**src/rtl/ym6045c_busreq_responder.sv**
```systemverilog
`default_nettype none
// ============================================================================
// Module   : ym6045c_busreq_responder
// Purpose  : CPU-side end of the BR_n / BG_n / BGACK_n bus-arbitration
//            handshake. Hands the bus to an external master only once the
//            local master's bus cycle has completed. Also serves as a
//            silicon-side model when verifying the arbiter.
// Revision : 1.0 - initial release
// ----------------------------------------------------------------------------
// Parameters
//   SYNC_STAGES  synchronizer depth on br_n and bgack_n (>= 1)
//   RECOVER_CYC  idle cycles after release before local ownership (0 = none)
//   GRANT_TMO    cycles bg_n may stay low without bgack_n (timeout build only)
// Ports
//   clk       in   rising-edge clock
//   res       in   synchronous reset, active-high
//   br_n      in   bus request from arbiter, asynchronous, active-low
//   bgack_n   in   grant acknowledge from external master, async, active-low
//   loc_req   in   local master wants a bus cycle (advisory only)
//   loc_busy  in   local bus cycle in progress
//   loc_go    out  local master may start a cycle this clock
//   bg_n      out  bus grant to arbiter, active-low, registered
//   bus_oe    out  local master may drive the bus, registered
//   state     out  FSM state for debug (OWN=0 PEND=1 GRANT=2 REL=3 RECOV=4)
//   tmo       out  one-cycle pulse on grant timeout (tied 0 without macro)
// Configuration
//   YM6045C_BUSREQ_RESP_TMO_EN : when defined, builds the grant timeout
//   counter and the re-request lockout.
// ============================================================================
module ym6045c_busreq_responder #(
  parameter int SYNC_STAGES = 2,
  parameter int RECOVER_CYC = 1,
  parameter int GRANT_TMO   = 64
) (
  input  logic       clk,
  input  logic       res,
  input  logic       br_n,
  input  logic       bgack_n,
  input  logic       loc_req,
  input  logic       loc_busy,
  output logic       loc_go,
  output logic       bg_n,
  output logic       bus_oe,
  output logic [2:0] state,
  output logic       tmo
);

  typedef enum logic [2:0] {
    S_OWN   = 3'd0,
    S_PEND  = 3'd1,
    S_GRANT = 3'd2,
    S_REL   = 3'd3,
    S_RECOV = 3'd4
  } state_t;

  // Recovery counter: width covers 0..RECOVER_CYC, at least one bit so the
  // RECOVER_CYC=0 build still elaborates (RECOV is then unreachable).
  localparam int c_RCW = (RECOVER_CYC > 0) ? $clog2(RECOVER_CYC + 1) : 1;
  localparam logic [c_RCW-1:0] c_RLAST = c_RCW'((RECOVER_CYC > 0) ? RECOVER_CYC - 1 : 0);

`ifdef YM6045C_BUSREQ_RESP_TMO_EN
  localparam int c_TW = $clog2(GRANT_TMO + 1);
  localparam logic [c_TW-1:0] c_TLAST = c_TW'(GRANT_TMO - 1);
`endif

  // --------------------------------------------------------------------------
  // Input synchronizers (reset to the inactive level)
  // --------------------------------------------------------------------------
  logic [SYNC_STAGES-1:0] r_br_sync;
  logic [SYNC_STAGES-1:0] r_bgack_sync;
  logic                   w_br_s;
  logic                   w_bgack_s;

  generate
    if (SYNC_STAGES == 1) begin : g_sync_single
      always_ff @(posedge clk) begin
        if (res) begin
          r_br_sync    <= 1'b1;
          r_bgack_sync <= 1'b1;
        end else begin
          r_br_sync    <= br_n;
          r_bgack_sync <= bgack_n;
        end
      end
    end else begin : g_sync_chain
      always_ff @(posedge clk) begin
        if (res) begin
          r_br_sync    <= '1;
          r_bgack_sync <= '1;
        end else begin
          r_br_sync    <= {r_br_sync[SYNC_STAGES-2:0], br_n};
          r_bgack_sync <= {r_bgack_sync[SYNC_STAGES-2:0], bgack_n};
        end
      end
    end
  endgenerate

  assign w_br_s    = r_br_sync[SYNC_STAGES-1];
  assign w_bgack_s = r_bgack_sync[SYNC_STAGES-1];

  // --------------------------------------------------------------------------
  // State and counters
  // --------------------------------------------------------------------------
  state_t           r_state;
  state_t           w_next;
  logic             r_bg_n;
  logic             r_bus_oe;
  logic [c_RCW-1:0] r_rcnt;
  logic             r_held;     // request seen during RECOV, granted on exit
  logic             w_rec_exit;
  logic             w_req;      // effective (non-locked-out) bus request
  logic             w_lock;
  logic             w_tmo_hit;
  logic             w_timeout;

`ifdef YM6045C_BUSREQ_RESP_TMO_EN
  logic [c_TW-1:0]  r_tcnt;
  logic             r_tmo;
  logic             r_lock;     // set by a timeout, cleared once br_s returns high
  assign w_lock    = r_lock;
  assign w_tmo_hit = (r_tcnt == c_TLAST);
  assign tmo       = r_tmo;
`else
  assign w_lock    = 1'b0;
  assign w_tmo_hit = 1'b0;
  assign tmo       = 1'b0;
`endif

  assign w_req      = ~w_br_s & ~w_lock;
  assign w_rec_exit = (r_rcnt == c_RLAST);

  always_comb begin
    w_next    = r_state;
    w_timeout = 1'b0;
    case (r_state)
      S_OWN: begin
        // A running local cycle is never aborted: busy defers the grant.
        if (w_req & ~loc_busy)
          w_next = S_GRANT;
        else if (w_req & loc_busy)
          w_next = S_PEND;
        else if (w_br_s & ~w_bgack_s & ~loc_busy)
          w_next = S_REL;           // external master took the bus unasked
      end
      S_PEND: begin
        if (~w_req)
          w_next = S_OWN;
        else if (~loc_busy)
          w_next = S_GRANT;
      end
      S_GRANT: begin
        if (~w_bgack_s)
          w_next = S_REL;
        else if (w_br_s)
          w_next = S_OWN;
        else if (w_tmo_hit) begin
          w_next    = S_OWN;
          w_timeout = 1'b1;
        end
      end
      S_REL: begin
        if (w_bgack_s) begin
          if (~w_br_s)
            w_next = S_GRANT;       // chained request, no recovery gap
          else if (RECOVER_CYC == 0)
            w_next = S_OWN;
          else
            w_next = S_RECOV;
        end
      end
      S_RECOV: begin
        if (w_rec_exit)
          w_next = (r_held | ~w_br_s) ? S_GRANT : S_OWN;
      end
      default: w_next = S_OWN;
    endcase
  end

  always_ff @(posedge clk) begin
    if (res) begin
      r_state  <= S_OWN;
      r_bg_n   <= 1'b1;
      r_bus_oe <= 1'b0;
      r_rcnt   <= '0;
      r_held   <= 1'b0;
`ifdef YM6045C_BUSREQ_RESP_TMO_EN
      r_tcnt   <= '0;
      r_tmo    <= 1'b0;
      r_lock   <= 1'b0;
`endif
    end else begin
      r_state  <= w_next;
      // Outputs follow the state being entered so they change on the same edge.
      r_bg_n   <= (w_next != S_GRANT);
      r_bus_oe <= (w_next == S_OWN) || (w_next == S_PEND) || (w_next == S_GRANT);

      if (r_state == S_RECOV) begin
        if (r_rcnt != c_RLAST)
          r_rcnt <= r_rcnt + 1'b1;
        r_held <= r_held | ~w_br_s;
      end else begin
        r_rcnt <= '0;
        r_held <= 1'b0;
      end

`ifdef YM6045C_BUSREQ_RESP_TMO_EN
      r_tmo <= w_timeout;
      if (r_state == S_GRANT) begin
        if (w_bgack_s && (r_tcnt != c_TLAST))
          r_tcnt <= r_tcnt + 1'b1;
      end else begin
        r_tcnt <= '0;
      end
      if (w_timeout)
        r_lock <= 1'b1;
      else if (w_br_s)
        r_lock <= 1'b0;
`endif
    end
  end

  // Bus request beats a same-cycle local request; held low during reset.
  assign loc_go = (r_state == S_OWN) & w_br_s & w_bgack_s & ~res;
  assign bg_n   = r_bg_n;
  assign bus_oe = r_bus_oe;
  assign state  = r_state;

  // loc_req is advisory and does not steer the FSM; GRANT_TMO only matters
  // in the timeout build.
  logic w_unused;
  assign w_unused = loc_req | (GRANT_TMO < 1);

endmodule
`default_nettype wire

```
**config.mk**
```make
export PLATFORM = ihp-sg13g2
export DESIGN_NAME = ym6045c_busreq_responder
export DESIGN_NICKNAME = d
export VERILOG_FILES = /design/src/rtl/ym6045c_busreq_responder.sv
export SDC_FILE = /design/constraint.sdc
export NUM_CORES = 1
export LEC_CHECK = 0
export BUFFER_PORTS_ARGS = -buffer_cell sg13g2_buf_2
export CELL_PAD_IN_SITES_DETAIL_PLACEMENT = 0
export CELL_PAD_IN_SITES_GLOBAL_PLACEMENT = 1
export CORE_AREA = 20 20 83 86
export CTS_CLUSTER_DIAMETER = 120
export DETAILED_ROUTE_END_ITERATION = 10
export DIE_AREA = 0 0 103 106
export PLACE_DENSITY = 0.5
export SLEW_MARGIN = 30
export SYNTH_ARGS = -nofsm -noshare
export SYNTH_HDL_FRONTEND = slang
export SYNTH_SLANG_ARGS = --single-unit
```
**constraint.sdc**
```tcl
create_clock -name clk -period 0.94 [get_ports clk]
set_input_delay 0.188 -clock clk [delete_from_list [all_inputs] [get_ports clk]]
set_output_delay 0.188 -clock clk [all_outputs]
set_load 0.01 [all_outputs]
```
==> results of run 1 <==
[synthesized netlist by cell type]
cell type,n
tiehi,1
a21oi_1,2
nor2b_1,3
a22oi_1,2
or2_1,4
nor2b_2,1
nor2_1,5
nor3_1,1
nand4_1,1
tielo,1
buf_1,1
and4_1,1
mux2_1,1
dfrbpq_1,11
nand2b_1,2
nand3_1,2
and3_1,3
inv_1,2
o21ai_1,1
and2_1,1
[final cells by class]
| cell class | count | area [um^2] |
|---|---|---|
| Clock inverter | 1 | 5.44 |
| Sequential cell | 11 | 546 |
| Clock buffer | 3 | 27.2 |
| Timing Repair Buffer | 19 | 156 |
| Inverter | 2 | 10.9 |
| Multi-Input combinational cell | 30 | 305 |
| Tie cell | 13 | 94.3 |
| Fill cell | 259 | 2630 |
[metal layers]
metal	share of wire [%]	track usage (%)
Metal2	52	5.38
Metal3	47	3.55
Metal4	0.45	0
Metal5	0	0
[report_power, final]
group / switching (mW) / internal (mW) / total [mW]
clock network: 0.0996 / 0.0671 / 0.167
registers: 0.00533 / 0.625 / 0.631
logic: 0.0318 / 0.0305 / 0.0623
total: 0.137 / 0.723 / 0.860
[sequential cells by signal (all words and copies together), names as in the netlist]
name / flops
bg_n: 1
bus_oe: 1
r_bgack_sync: 2
r_br_sync: 2
r_held: 1
r_rcnt: 1
state: 3
[cell families (layout without fill, tap and decap cells)]
group,Yosys count,in the layout,share of synthesized area (%)
AOI/OAI and AO/OA,5,5,5.63
buffers and inverters,3,25,2.09
DFF,11,11,62.0
muxes,1,1,2.09
other,2,13,1.67
and+or+nand+nor,24,24,26.5
[worst min-delay path by stage]
stage | slack [ns] | cells past startpoint | endpoint
3_3_place_gp | 0.27 | 1 | r_bgack_sync[1]$_SDFF_PP1_
5_1_grt | 0.17 | 2 | r_br_sync[0]$_SDFF_PP1_
6_report | 0.18 | 2 | r_br_sync[0]$_SDFF_PP1_
3_5_place_dp | 0.27 | 1 | r_bgack_sync[1]$_SDFF_PP1_
2_1_floorplan | 0.24 | 1 | state[0]$_SDFF_PP0_
4_1_cts | 0.18 | 2 | r_br_sync[0]$_SDFF_PP1_
[metrics by stage]
| step | std cells | hold WS, ns | setup WS, ns | cell area (um^2) | setup TNS (ns) |
|---|---|---|---|---|---|
| final | 79 | 0.184 | 0.0292 | 1140 | 0 |
| after global routing | 79 | 0.166 | -0.0383 | 1140 | -0.0809 |
| after CTS | 74 | 0.177 | 0.00432 | 1100 | 0 |
| after detailed placement | 69 | 0.269 | 0.102 | 1050 | 0 |
| after global placement | 69 | 0.269 | 0.0624 | 1050 | 0 |
| after floorplan | 57 | 0.241 | 0.119 | 949 | 0 |
[timing repair]
| action | CTS | global route |
|---|---|---|
| pin swaps | 0 | 3 |
| setup buffers | 1 | 5 |
| gates resized for setup | 3 | 3 |
| hold endpoints to repair | 0 | 0 |
| setup endpoints to repair | 1 | 2 |
[cell usage in the layout (no fill, tap or decap), drive strengths merged]
master and count:
nor2 5, a21oi 2, tielo 2, or2 4, inv 3, mux2 1, a22oi 2, buf 22
nand2b 2, o21ai 1, nor3 1, and4 1, and2 1, tiehi 11, nor2b 4, dfrbpq 11
nand4 1, nand3 2, and3 3
==> out/summary.log, run 1 <==
INFO  cts            clk_latency=0.17ns
INFO  sta            max_slew_margin=95.0%
INFO  setup_path     critical_setup_path_kind=reg2reg
INFO  routing        remaining_drc_errors=0
INFO  sta            timing.final.setup_violations=0
INFO  power          ir_drop=4220uV
INFO  finish         areaGrowthSynthToFinish=31.7%
INFO  cts            clock-root-buffer=buf_2
INFO  finish         drive_above_1_share=25.3%
INFO  floorplanning  ioPinCount=13
INFO  synthesis      ys_ff_latch=11
INFO  floorplanning  die-width=103um
INFO  cts            cts-htree-levels=1
INFO  floorplanning  core_area=3770um^2
INFO  setup_path     worst_ep_required_time=0.99ns
INFO  synthesis      netlist.top_cell.by_area=dfrbpq_1
INFO  routing        postRouteAntennaNets=0
INFO  floorplanning  floorplan.die.height=106um
INFO  sta            unrepaired_setup_endpoints_after_global_routing=true
INFO  synthesis      synth_top_cells_by_area=dfrbpq_1 (62%), and3_1 (4.4%), nor2_1 (4.2%)
INFO  cts            clkSlewWorstSetupHoldPaths=0.06ns
INFO  synthesis      synth_top_area_share=62.0%
INFO  setup_path     cpLargestDelayFamily=buffers and inverters
INFO  routing        vias_per_cell=4.96
INFO  synthesis      syn_area=869um^2
INFO  finish         postLayoutCoreUtil=30.3%
INFO  floorplanning  floorplan.initialDensity=23.0%
INFO  power          p_total=860uW
INFO  setup_path     cp-start-kind=flip-flop
INFO  job            max-cap-violations=0
INFO  run_status     status=finished, final reports clean
INFO  setup_path     rrSetupSlack=0.03ns
INFO  cts            post_cts_hold_buffer_count=0
INFO  finish         num_antenna_cells=0
INFO  setup_path     crit_path_cell_trace=buf_1, nor2b_1, o21ai_1, a22oi_1, buf_1, nand2b_1
INFO  setup_path     critPathCaptureType=flip-flop
INFO  routing        first_iter_violations=30
INFO  sta            final_max_tran_viols=0
INFO  synthesis      number_of_unique_standard_cell_types_used_by_synthesis=20
INFO  routing        detail_route.wirelength.metal2=823um
INFO  sta            pins_over_their_fanout_limit=0
INFO  placement      placer_congestion=0.474
INFO  setup_path     source_of_the_worst_register_to_register_timing_path=state[1]$_SDFF_PP0_
INFO  cts            clock_sinks=11
INFO  power          leakage=168nW
INFO  routing        routed_wl=1.57mm
INFO  setup_path     critical_path.slowest_cell=dfrbpq_2
INFO  routing        routed-via-count=392
INFO  placement      io_buffers=10
INFO  hold_path      holdCritPathClass=in2reg
INFO  synthesis      synth_sequential_area_ratio=62.0%
INFO  sta            fmaxAchievable=1.10GHz
INFO  sta            hold_violations=0
INFO  routing        dr.pass1.iters=4
INFO  global_routing first_global_vias=412
INFO  setup_path     ff2ff_path_depth=6
INFO  cts            cts_inserted_buffers=3
INFO  setup_path     critPathBufInv=2
INFO  routing        routed_wire_length_per_instance=19.9um
INFO  cts            clock_tree_from_tritoncts=built
INFO  sta            clock_skew=0.00459ns
INFO  finish         nets=86
INFO  global_routing initial_antenna_violation_count=0
INFO  global_routing gr-total-overflow=0
INFO  sta            max_slew.worst_pin.slew=0.125ns
INFO  setup_path     worst_path_most_repeated_cell=buf_1
INFO  floorplanning  well_tap_count=0
INFO  routing        metal3_wirelength=740um
INFO  setup_path     reg2reg_to=bg_n$_SDFF_PP1_
INFO  setup_path     arrival=0.96ns
INFO  synthesis      average_cell_area_after_synthesis=18.9um^2
INFO  setup_path     crit_path_max_incr_delay=0.21ns
INFO  setup_path     path_max_fanout=5
INFO  global_routing grt_first_pass_wirelength=2.43mm
INFO  placement      hpwlAfterDp=1.09mm
INFO  global_routing largest_net_degree_at_the_start_of_global_routing=8
INFO  hold_path      min_from=br_n
INFO  routing        metal4_wirelength=7um
INFO  global_routing total_global_route_track_usage=2.17%
INFO  setup_path     cp.depth=6
INFO  sta            post-route-min-period=0.911ns
INFO  synthesis      yosys_warnings=1
INFO  floorplanning  area_of_the_die=10900um^2
INFO  synthesis      synthCells=46
INFO  setup_path     worst_setup_endpoint=bg_n$_SDFF_PP1_
INFO  cts            clockBufferDepth=2
INFO  power          p_per_area=751nW/um^2
INFO  sta            period_utilization_post_route=96.9%
INFO  setup_path     critical_path.startpoint=state[1]$_SDFF_PP0_
INFO  floorplanning  fp-row-count=16
Power figures use the tool's default switching activity.
==> inputs of run 2 (changes only) <==
--- a/config.mk
+++ b/config.mk
@@ -12,6 +12,7 @@
 export CTS_CLUSTER_DIAMETER = 120
 export DETAILED_ROUTE_END_ITERATION = 10
 export DIE_AREA = 0 0 103 106
+export GPL_TIMING_DRIVEN = 0
 export PLACE_DENSITY = 0.5
 export SLEW_MARGIN = 30
 export SYNTH_ARGS = -nofsm -noshare
==> constraint.sdc (replaced) <==
create_clock -name clk -period 1.1 [get_ports clk]
set_input_delay 0.22 -clock clk [delete_from_list [all_inputs] [get_ports clk]]
set_output_delay 0.22 -clock clk [all_outputs]
set_load 0.01 [all_outputs]
==> run 2 against run 1 <==
  * Clock-buffer cell count did not move
  * Clock power is 12% lower
  * Flip-flop and latch count unchanged
  * Sequential power down 15%
  * Final area decreased by 5.9%
  * Die area unchanged
  * Clock skew fell by 0.00051 ns
  * Sequential share of layout area is 2.5 points higher
  * Critical path depth down 3
  * First-iteration DRC count is 10% lower
==> out/summary.log, run 2 (synthesis gave the netlist of run 1 again) <==
INFO  run_status     status=finished, final reports clean
INFO  global_routing grt_first_pass_wirelength=2.31mm
INFO  routing        routed-via-count=360
INFO  floorplanning  floorplan.initialDensity=23.0%
INFO  placement      io_buffers=10
INFO  finish         most_common_cell_after_layout_fill_and_taps_aside=buf_2
INFO  finish         layout_common_cells=buf_2 (13), tiehi (11), dfrbpq_1 (10), nor2_1 (4), or2_1 (4)
INFO  routing        postRouteAntennaNets=0
INFO  cts            clock_sinks=11
INFO  global_routing initial_antenna_violation_count=0
INFO  cts            cts-htree-levels=1
INFO  floorplanning  core_area=3770um^2
INFO  power          p_sw_share=16.2%
INFO  hold_path      holdCritPathClass=in2reg
INFO  setup_path     arrival=0.80ns
INFO  sta            setup-tns-final=0ns
INFO  power          power.switching=119uW
INFO  floorplanning  area_of_the_die=10900um^2
INFO  power          pwr-share-clk=20.1%
INFO  routing        routed_wl=1.43mm
INFO  sta            max_slew_margin=94.0%
INFO  sta            unrepaired_setup_endpoints_after_global_routing=false
INFO  routing        remaining_drc_errors=0
INFO  cts            post-cts-setup-buffer-count=0
INFO  floorplanning  well_tap_count=0
INFO  cts            clk_latency=0.17ns
INFO  floorplanning  die-width=103um
INFO  routing        first_iter_violations=27
INFO  finish         drive_above_1_share=22.5%
INFO  finish         areaGrowthSynthToFinish=24.0%
INFO  sta            clock_skew=0.00408ns
INFO  global_routing total_global_route_track_usage=2.03%
INFO  finish         postLayoutCoreUtil=28.6%
INFO  job            max-cap-violations=0
INFO  global_routing first_global_vias=391
INFO  sta            max_slew.worst_pin.slew=0.150ns
INFO  power          ir_drop=2870uV
INFO  setup_path     worst_setup_endpoint=loc_go
INFO  placement      post_dp_cell_area=1040um^2
INFO  global_routing gr-total-overflow=0
INFO  sta            pins_over_their_fanout_limit=0
INFO  setup_path     critical_setup_path_kind=reg2out
INFO  setup_path     critical_path.startpoint=r_br_sync[1]$_SDFF_PP1_
INFO  placement      placer_congestion=0.475
INFO  finish         largest_reg_flops=3
INFO  sta            post-route-min-period=1.02ns
INFO  setup_path     worst_ep_required_time=0.88ns
INFO  routing        vias_per_cell=5.07
INFO  power          p_per_area=679nW/um^2
INFO  sta            period_utilization_post_route=92.7%
INFO  setup_path     critPathCaptureType=output pin
INFO  global_routing largest_net_degree_at_the_start_of_global_routing=9
INFO  setup_path     source_of_the_worst_register_to_register_timing_path=state[1]$_SDFF_PP0_
INFO  cts            post_cts_hold_buffer_count=0
INFO  cts            clockBufferDepth=2
INFO  placement      placedCellCount=67
INFO  hold_path      min_from=br_n
INFO  placement      hpwlAfterDp=1.09mm
INFO  setup_path     reg2reg_to=bus_oe$_SDFF_PP0_
INFO  finish         num_antenna_cells=0
INFO  setup_path     path_max_fanout=4
INFO  setup_path     rrSetupSlack=0.24ns
INFO  setup_path     ff2ff_path_depth=4
INFO  cts            postCtsResizedCells=0
INFO  floorplanning  ioPinCount=13
INFO  setup_path     cp-start-kind=flip-flop
INFO  power          power.share.combinational=6.3%
INFO  sta            hold_violations=0
INFO  sta            fmaxAchievable=0.981GHz
INFO  power          leakage=170nW
INFO  finish         layout_cells_excl_fill=71
INFO  floorplanning  floorplan.die.height=106um
INFO  finish         nets=78
INFO  cts            clock_tree_from_tritoncts=built
INFO  hold_path      hold_path_cells=2
INFO  sta            final_max_tran_viols=0
INFO  routing        dr.pass1.iters=4
INFO  finish         finalInstanceArea=1080um^2
INFO  power          power_frac_seq=73.6%
INFO  sta            timing.final.setup_violations=0
INFO  cts            cts_inserted_buffers=3
INFO  cts            clock-root-buffer=buf_2
INFO  routing        routed_wire_length_per_instance=20.1um
INFO  power          pint=613uW
INFO  floorplanning  fp-row-count=16
INFO  cts            clkSlewWorstSetupHoldPaths=0.07ns
==> run 2: cell count changes in the layout (fill, tap and decap cells not counted) <==
cell,previous run,this run
dfrbpq_1,7,10
nor2b_1,2,3
dfrbpq_2,4,1
buf_1,9,1
nor2b_2,2,1
==> run 2: power by group through the flow <==
stage | sequential [mW] | combinational [mW] | clock, mW
detailed placement | 0.548 | 0.0456 | 0
global route | 0.538 | 0.0518 | 0.173
floorplan | 0.547 | 0.0264 | 0
finish | 0.539 | 0.0457 | 0.147
global placement | 0.548 | 0.0458 | 0
CTS | 0.537 | 0.0459 | 0.158
==> run 2: worst min-delay path by stage <==
stage	end	slack, ns
floorplan	r_bgack_sync[1]$_SDFF_PP1_	0.27
global placement	r_br_sync[1]$_SDFF_PP1_	0.27
detailed placement	r_br_sync[1]$_SDFF_PP1_	0.27
CTS	r_br_sync[0]$_SDFF_PP1_	0.20
global route	r_br_sync[0]$_SDFF_PP1_	0.19
finish	r_br_sync[0]$_SDFF_PP1_	0.21
==> run 2: cell type report <==
cell class                 count  area (um^2)
multi-input combinational     30          301
sequential                    11          541
fill                         268         2700
clock inverter                 1         5.44
timing repair buffer          10         90.7
tie                           13         94.3
buffer                         1         7.26
inverter                       2         10.9
clock buffer                   3         27.2
==> run 2: worst max-delay path, cell delays in order, from the launching register on <==
cell	delay [ns]
dfrbpq_1	0.23
nor2b_2	0.15
and4_1	0.17
buf_2	0.09
==> run 2: layer usage <==
layer / GRT usage, % / wire length [um] / share of wire [%] / up-vias
Metal3: 3.62 / 730 / 51 / 4
Metal5: 0 / 0 / 0 / -
Metal4: 0 / 22 / 1.5 / 0
Metal2: 4.64 / 675 / 47 / 158
Metal1: - / - / - / 198
==> run 2: stage by stage <==
| step | worst slack (ns) | hold WS [ns] | power (mW) |
|---|---|---|---|
| global placement | 0.165 | 0.268 | 0.593 |
| detailed placement | 0.185 | 0.271 | 0.593 |
| finish | 0.0803 | 0.212 | 0.731 |
| global route | 0.00738 | 0.192 | 0.762 |
| CTS | 0.0555 | 0.202 | 0.741 |
| floorplan | 0.279 | 0.266 | 0.574 |
==> inputs of run 3 (changes only) <==
==> constraint.sdc (replaced) <==
create_clock -name clk -period 1.2 [get_ports clk]
set_input_delay 0.24 -clock clk [delete_from_list [all_inputs] [get_ports clk]]
set_output_delay 0.24 -clock clk [all_outputs]
set_load 0.01 [all_outputs]
==> run 3 against run 2 <==
  * Clock skew about the same
  * Die area unchanged
  * Critical endpoint unchanged
  * Clock power down 8%
  * Worst hold slack better by 0.019 ns
  * Final cell count unchanged
  * Largest cell class unchanged
  * Sequential power down 8.5%
  * Via count unchanged
==> out/summary.log, run 3 (synthesis gave the netlist of run 1 again) <==
INFO  sta            timing.final.setup_violations=0
INFO  setup_path     crit_path_cell_trace=nor2_1, and4_1, buf_2
INFO  floorplanning  area_of_the_die=10900um^2
INFO  power          power_frac_seq=73.6%
INFO  setup_path     critical_path.slowest_cell=dfrbpq_1
INFO  setup_path     ff2ff_path_depth=4
INFO  floorplanning  die-width=103um
INFO  finish         layout_cells_excl_fill=71
INFO  setup_path     crit_path_max_incr_delay=0.24ns
INFO  cts            cts_inserted_buffers=3
INFO  finish         drive_above_1_share=19.7%
INFO  global_routing initial_antenna_violation_count=0
INFO  placement      hpwlAfterDp=1.09mm
INFO  cts            clock_sinks=11
INFO  cts            clk_latency=0.17ns
INFO  sta            unrepaired_setup_endpoints_after_global_routing=false
INFO  floorplanning  ioPinCount=13
INFO  finish         layout_common_cells=buf_2 (13), dfrbpq_1 (11), tiehi (11), nor2_1 (5), or2_1 (4)
INFO  sta            post-route-min-period=1.06ns
INFO  routing        routed_wl=1.43mm
INFO  global_routing total_global_route_track_usage=2.03%
INFO  setup_path     worst_ep_required_time=0.96ns
INFO  setup_path     worst_setup_endpoint=loc_go
INFO  cts            clock_tree_from_tritoncts=built
INFO  cts            clkSlewWorstSetupHoldPaths=0.07ns
INFO  routing        remaining_drc_errors=0
INFO  placement      post_dp_cell_area=1040um^2
INFO  setup_path     cp-start-kind=flip-flop
INFO  floorplanning  floorplan.initialDensity=23.0%
INFO  global_routing largest_net_degree_at_the_start_of_global_routing=9
INFO  sta            pins_over_their_fanout_limit=0
INFO  cts            post_cts_hold_buffer_count=0
INFO  placement      io_buffers=10
INFO  routing        first_iter_violations=28
INFO  routing        postRouteAntennaNets=0
INFO  finish         num_antenna_cells=0
INFO  power          ir_drop=2570uV
INFO  sta            final_max_tran_viols=0
INFO  placement      placer_congestion=0.475
INFO  finish         largest_reg_flops=3
INFO  finish         final.fill_count=267
INFO  sta            max_slew_margin=94.0%
INFO  setup_path     cpLargestDelayFamily=simple AND/OR/NAND/NOR gates
INFO  finish         nets=78
INFO  sta            hold_violations=0
INFO  global_routing grt_first_pass_wirelength=2.31mm
INFO  power          p_per_area=625nW/um^2
INFO  setup_path     critical_setup_path_kind=reg2out
INFO  setup_path     source_of_the_worst_register_to_register_timing_path=state[0]$_SDFF_PP0_
INFO  placement      placedCellCount=67
INFO  hold_path      hold_path_cells=2
INFO  setup_path     critical_path.startpoint=state[1]$_SDFF_PP0_
INFO  hold_path      min_from=br_n
INFO  floorplanning  core_area=3770um^2
INFO  routing        vias_per_cell=5.07
INFO  global_routing first_global_vias=391
INFO  cts            postCtsResizedCells=0
INFO  cts            post-cts-setup-buffer-count=0
INFO  hold_path      holdCritPathClass=in2reg
INFO  cts            clockBufferDepth=2
INFO  setup_path     arrival=0.82ns
INFO  routing        routed-via-count=360
INFO  floorplanning  floorplan.die.height=106um
INFO  sta            clock_skew=0.00408ns
INFO  sta            max_slew.worst_pin.slew=0.150ns
INFO  finish         areaGrowthSynthToFinish=23.4%
INFO  sta            period_utilization_post_route=88.0%
INFO  floorplanning  well_tap_count=0
INFO  power          power.share.combinational=6.2%
INFO  setup_path     reg2reg_to=bus_oe$_SDFF_PP0_
INFO  cts            clock-root-buffer=buf_2
INFO  sta            fmaxAchievable=0.947GHz
INFO  finish         finalInstanceArea=1070um^2
INFO  setup_path     rrSetupSlack=0.31ns
INFO  global_routing gr-total-overflow=0
INFO  setup_path     critPathBufInv=1
INFO  run_status     status=finished, final reports clean
INFO  power          leakage=170nW
INFO  sta            setup-tns-final=0ns
INFO  setup_path     path_max_fanout=7
INFO  cts            cts-htree-levels=1
INFO  setup_path     cp.depth=3
INFO  setup_path     critPathCaptureType=output pin
INFO  routing        dr.pass1.iters=4
INFO  power          pwr-share-clk=20.2%
INFO  power          pint=561uW
INFO  job            max-cap-violations=0
INFO  floorplanning  fp-row-count=16
INFO  finish         most_common_cell_after_layout_fill_and_taps_aside=buf_2
INFO  power          power.switching=109uW
INFO  power          p_sw_share=16.3%
INFO  routing        routed_wire_length_per_instance=20.2um
-- run 3: how the worst min path moves through the flow --
stage                     slack, ns                          to
after global placement         0.27     r_br_sync[1]$_SDFF_PP1_
after detailed placement       0.27     r_br_sync[1]$_SDFF_PP1_
after global routing           0.21     r_br_sync[0]$_SDFF_PP1_
final                          0.23     r_br_sync[0]$_SDFF_PP1_
after CTS                      0.22     r_br_sync[0]$_SDFF_PP1_
after floorplan                0.27  r_bgack_sync[1]$_SDFF_PP1_
-- run 3: worst reg2reg max path, stage delays in order, from the launching register on --
cell      delay (ns)
dfrbpq_1        0.25
nor2b_1         0.13
o21ai_1         0.07
a22oi_1         0.14
mux2_1          0.19
-- run 3: metal layers --
layer / GRT usage, % / routed length (um)
Metal2: 4.64 / 677
Metal3: 3.62 / 738
Metal4: 0 / 17
Metal5: 0 / 0
-- run 3: layout make-up --
| class | instances | area [um^2] | share of cell area, % |
|---|---|---|---|
| Buffer | 1 | 7.26 | 0.677 |
| Clock buffer | 3 | 27.2 | 2.54 |
| Clock inverter | 1 | 5.44 | 0.508 |
| Inverter | 2 | 10.9 | 1.02 |
| Multi-Input combinational cell | 30 | 298 | 27.7 |
| Sequential cell | 11 | 539 | 50.3 |
| Tie cell | 13 | 94.3 | 8.80 |
| Timing Repair Buffer | 10 | 90.7 | 8.46 |
-- run 3: stage by stage --
step           hold WS, ns  util [%]  power [mW]  worst slack, ns
2_1_floorplan        0.266         -       0.526            0.379
3_3_place_gp         0.268      27.5       0.544            0.245
3_5_place_dp         0.271      27.5       0.544            0.265
4_1_cts              0.222      28.4       0.679            0.135
5_1_grt              0.212      28.4       0.698           0.0599
6_report             0.231      28.4       0.670            0.144
-- run 3: power groups by stage --
stage	Sequential (mW)	Combinational [mW]	Clock (mW)
floorplan	0.502	0.0242	0
global placement	0.502	0.0420	0
detailed placement	0.502	0.0418	0
CTS	0.492	0.0420	0.145
global route	0.492	0.0471	0.158
finish	0.493	0.0417	0.135
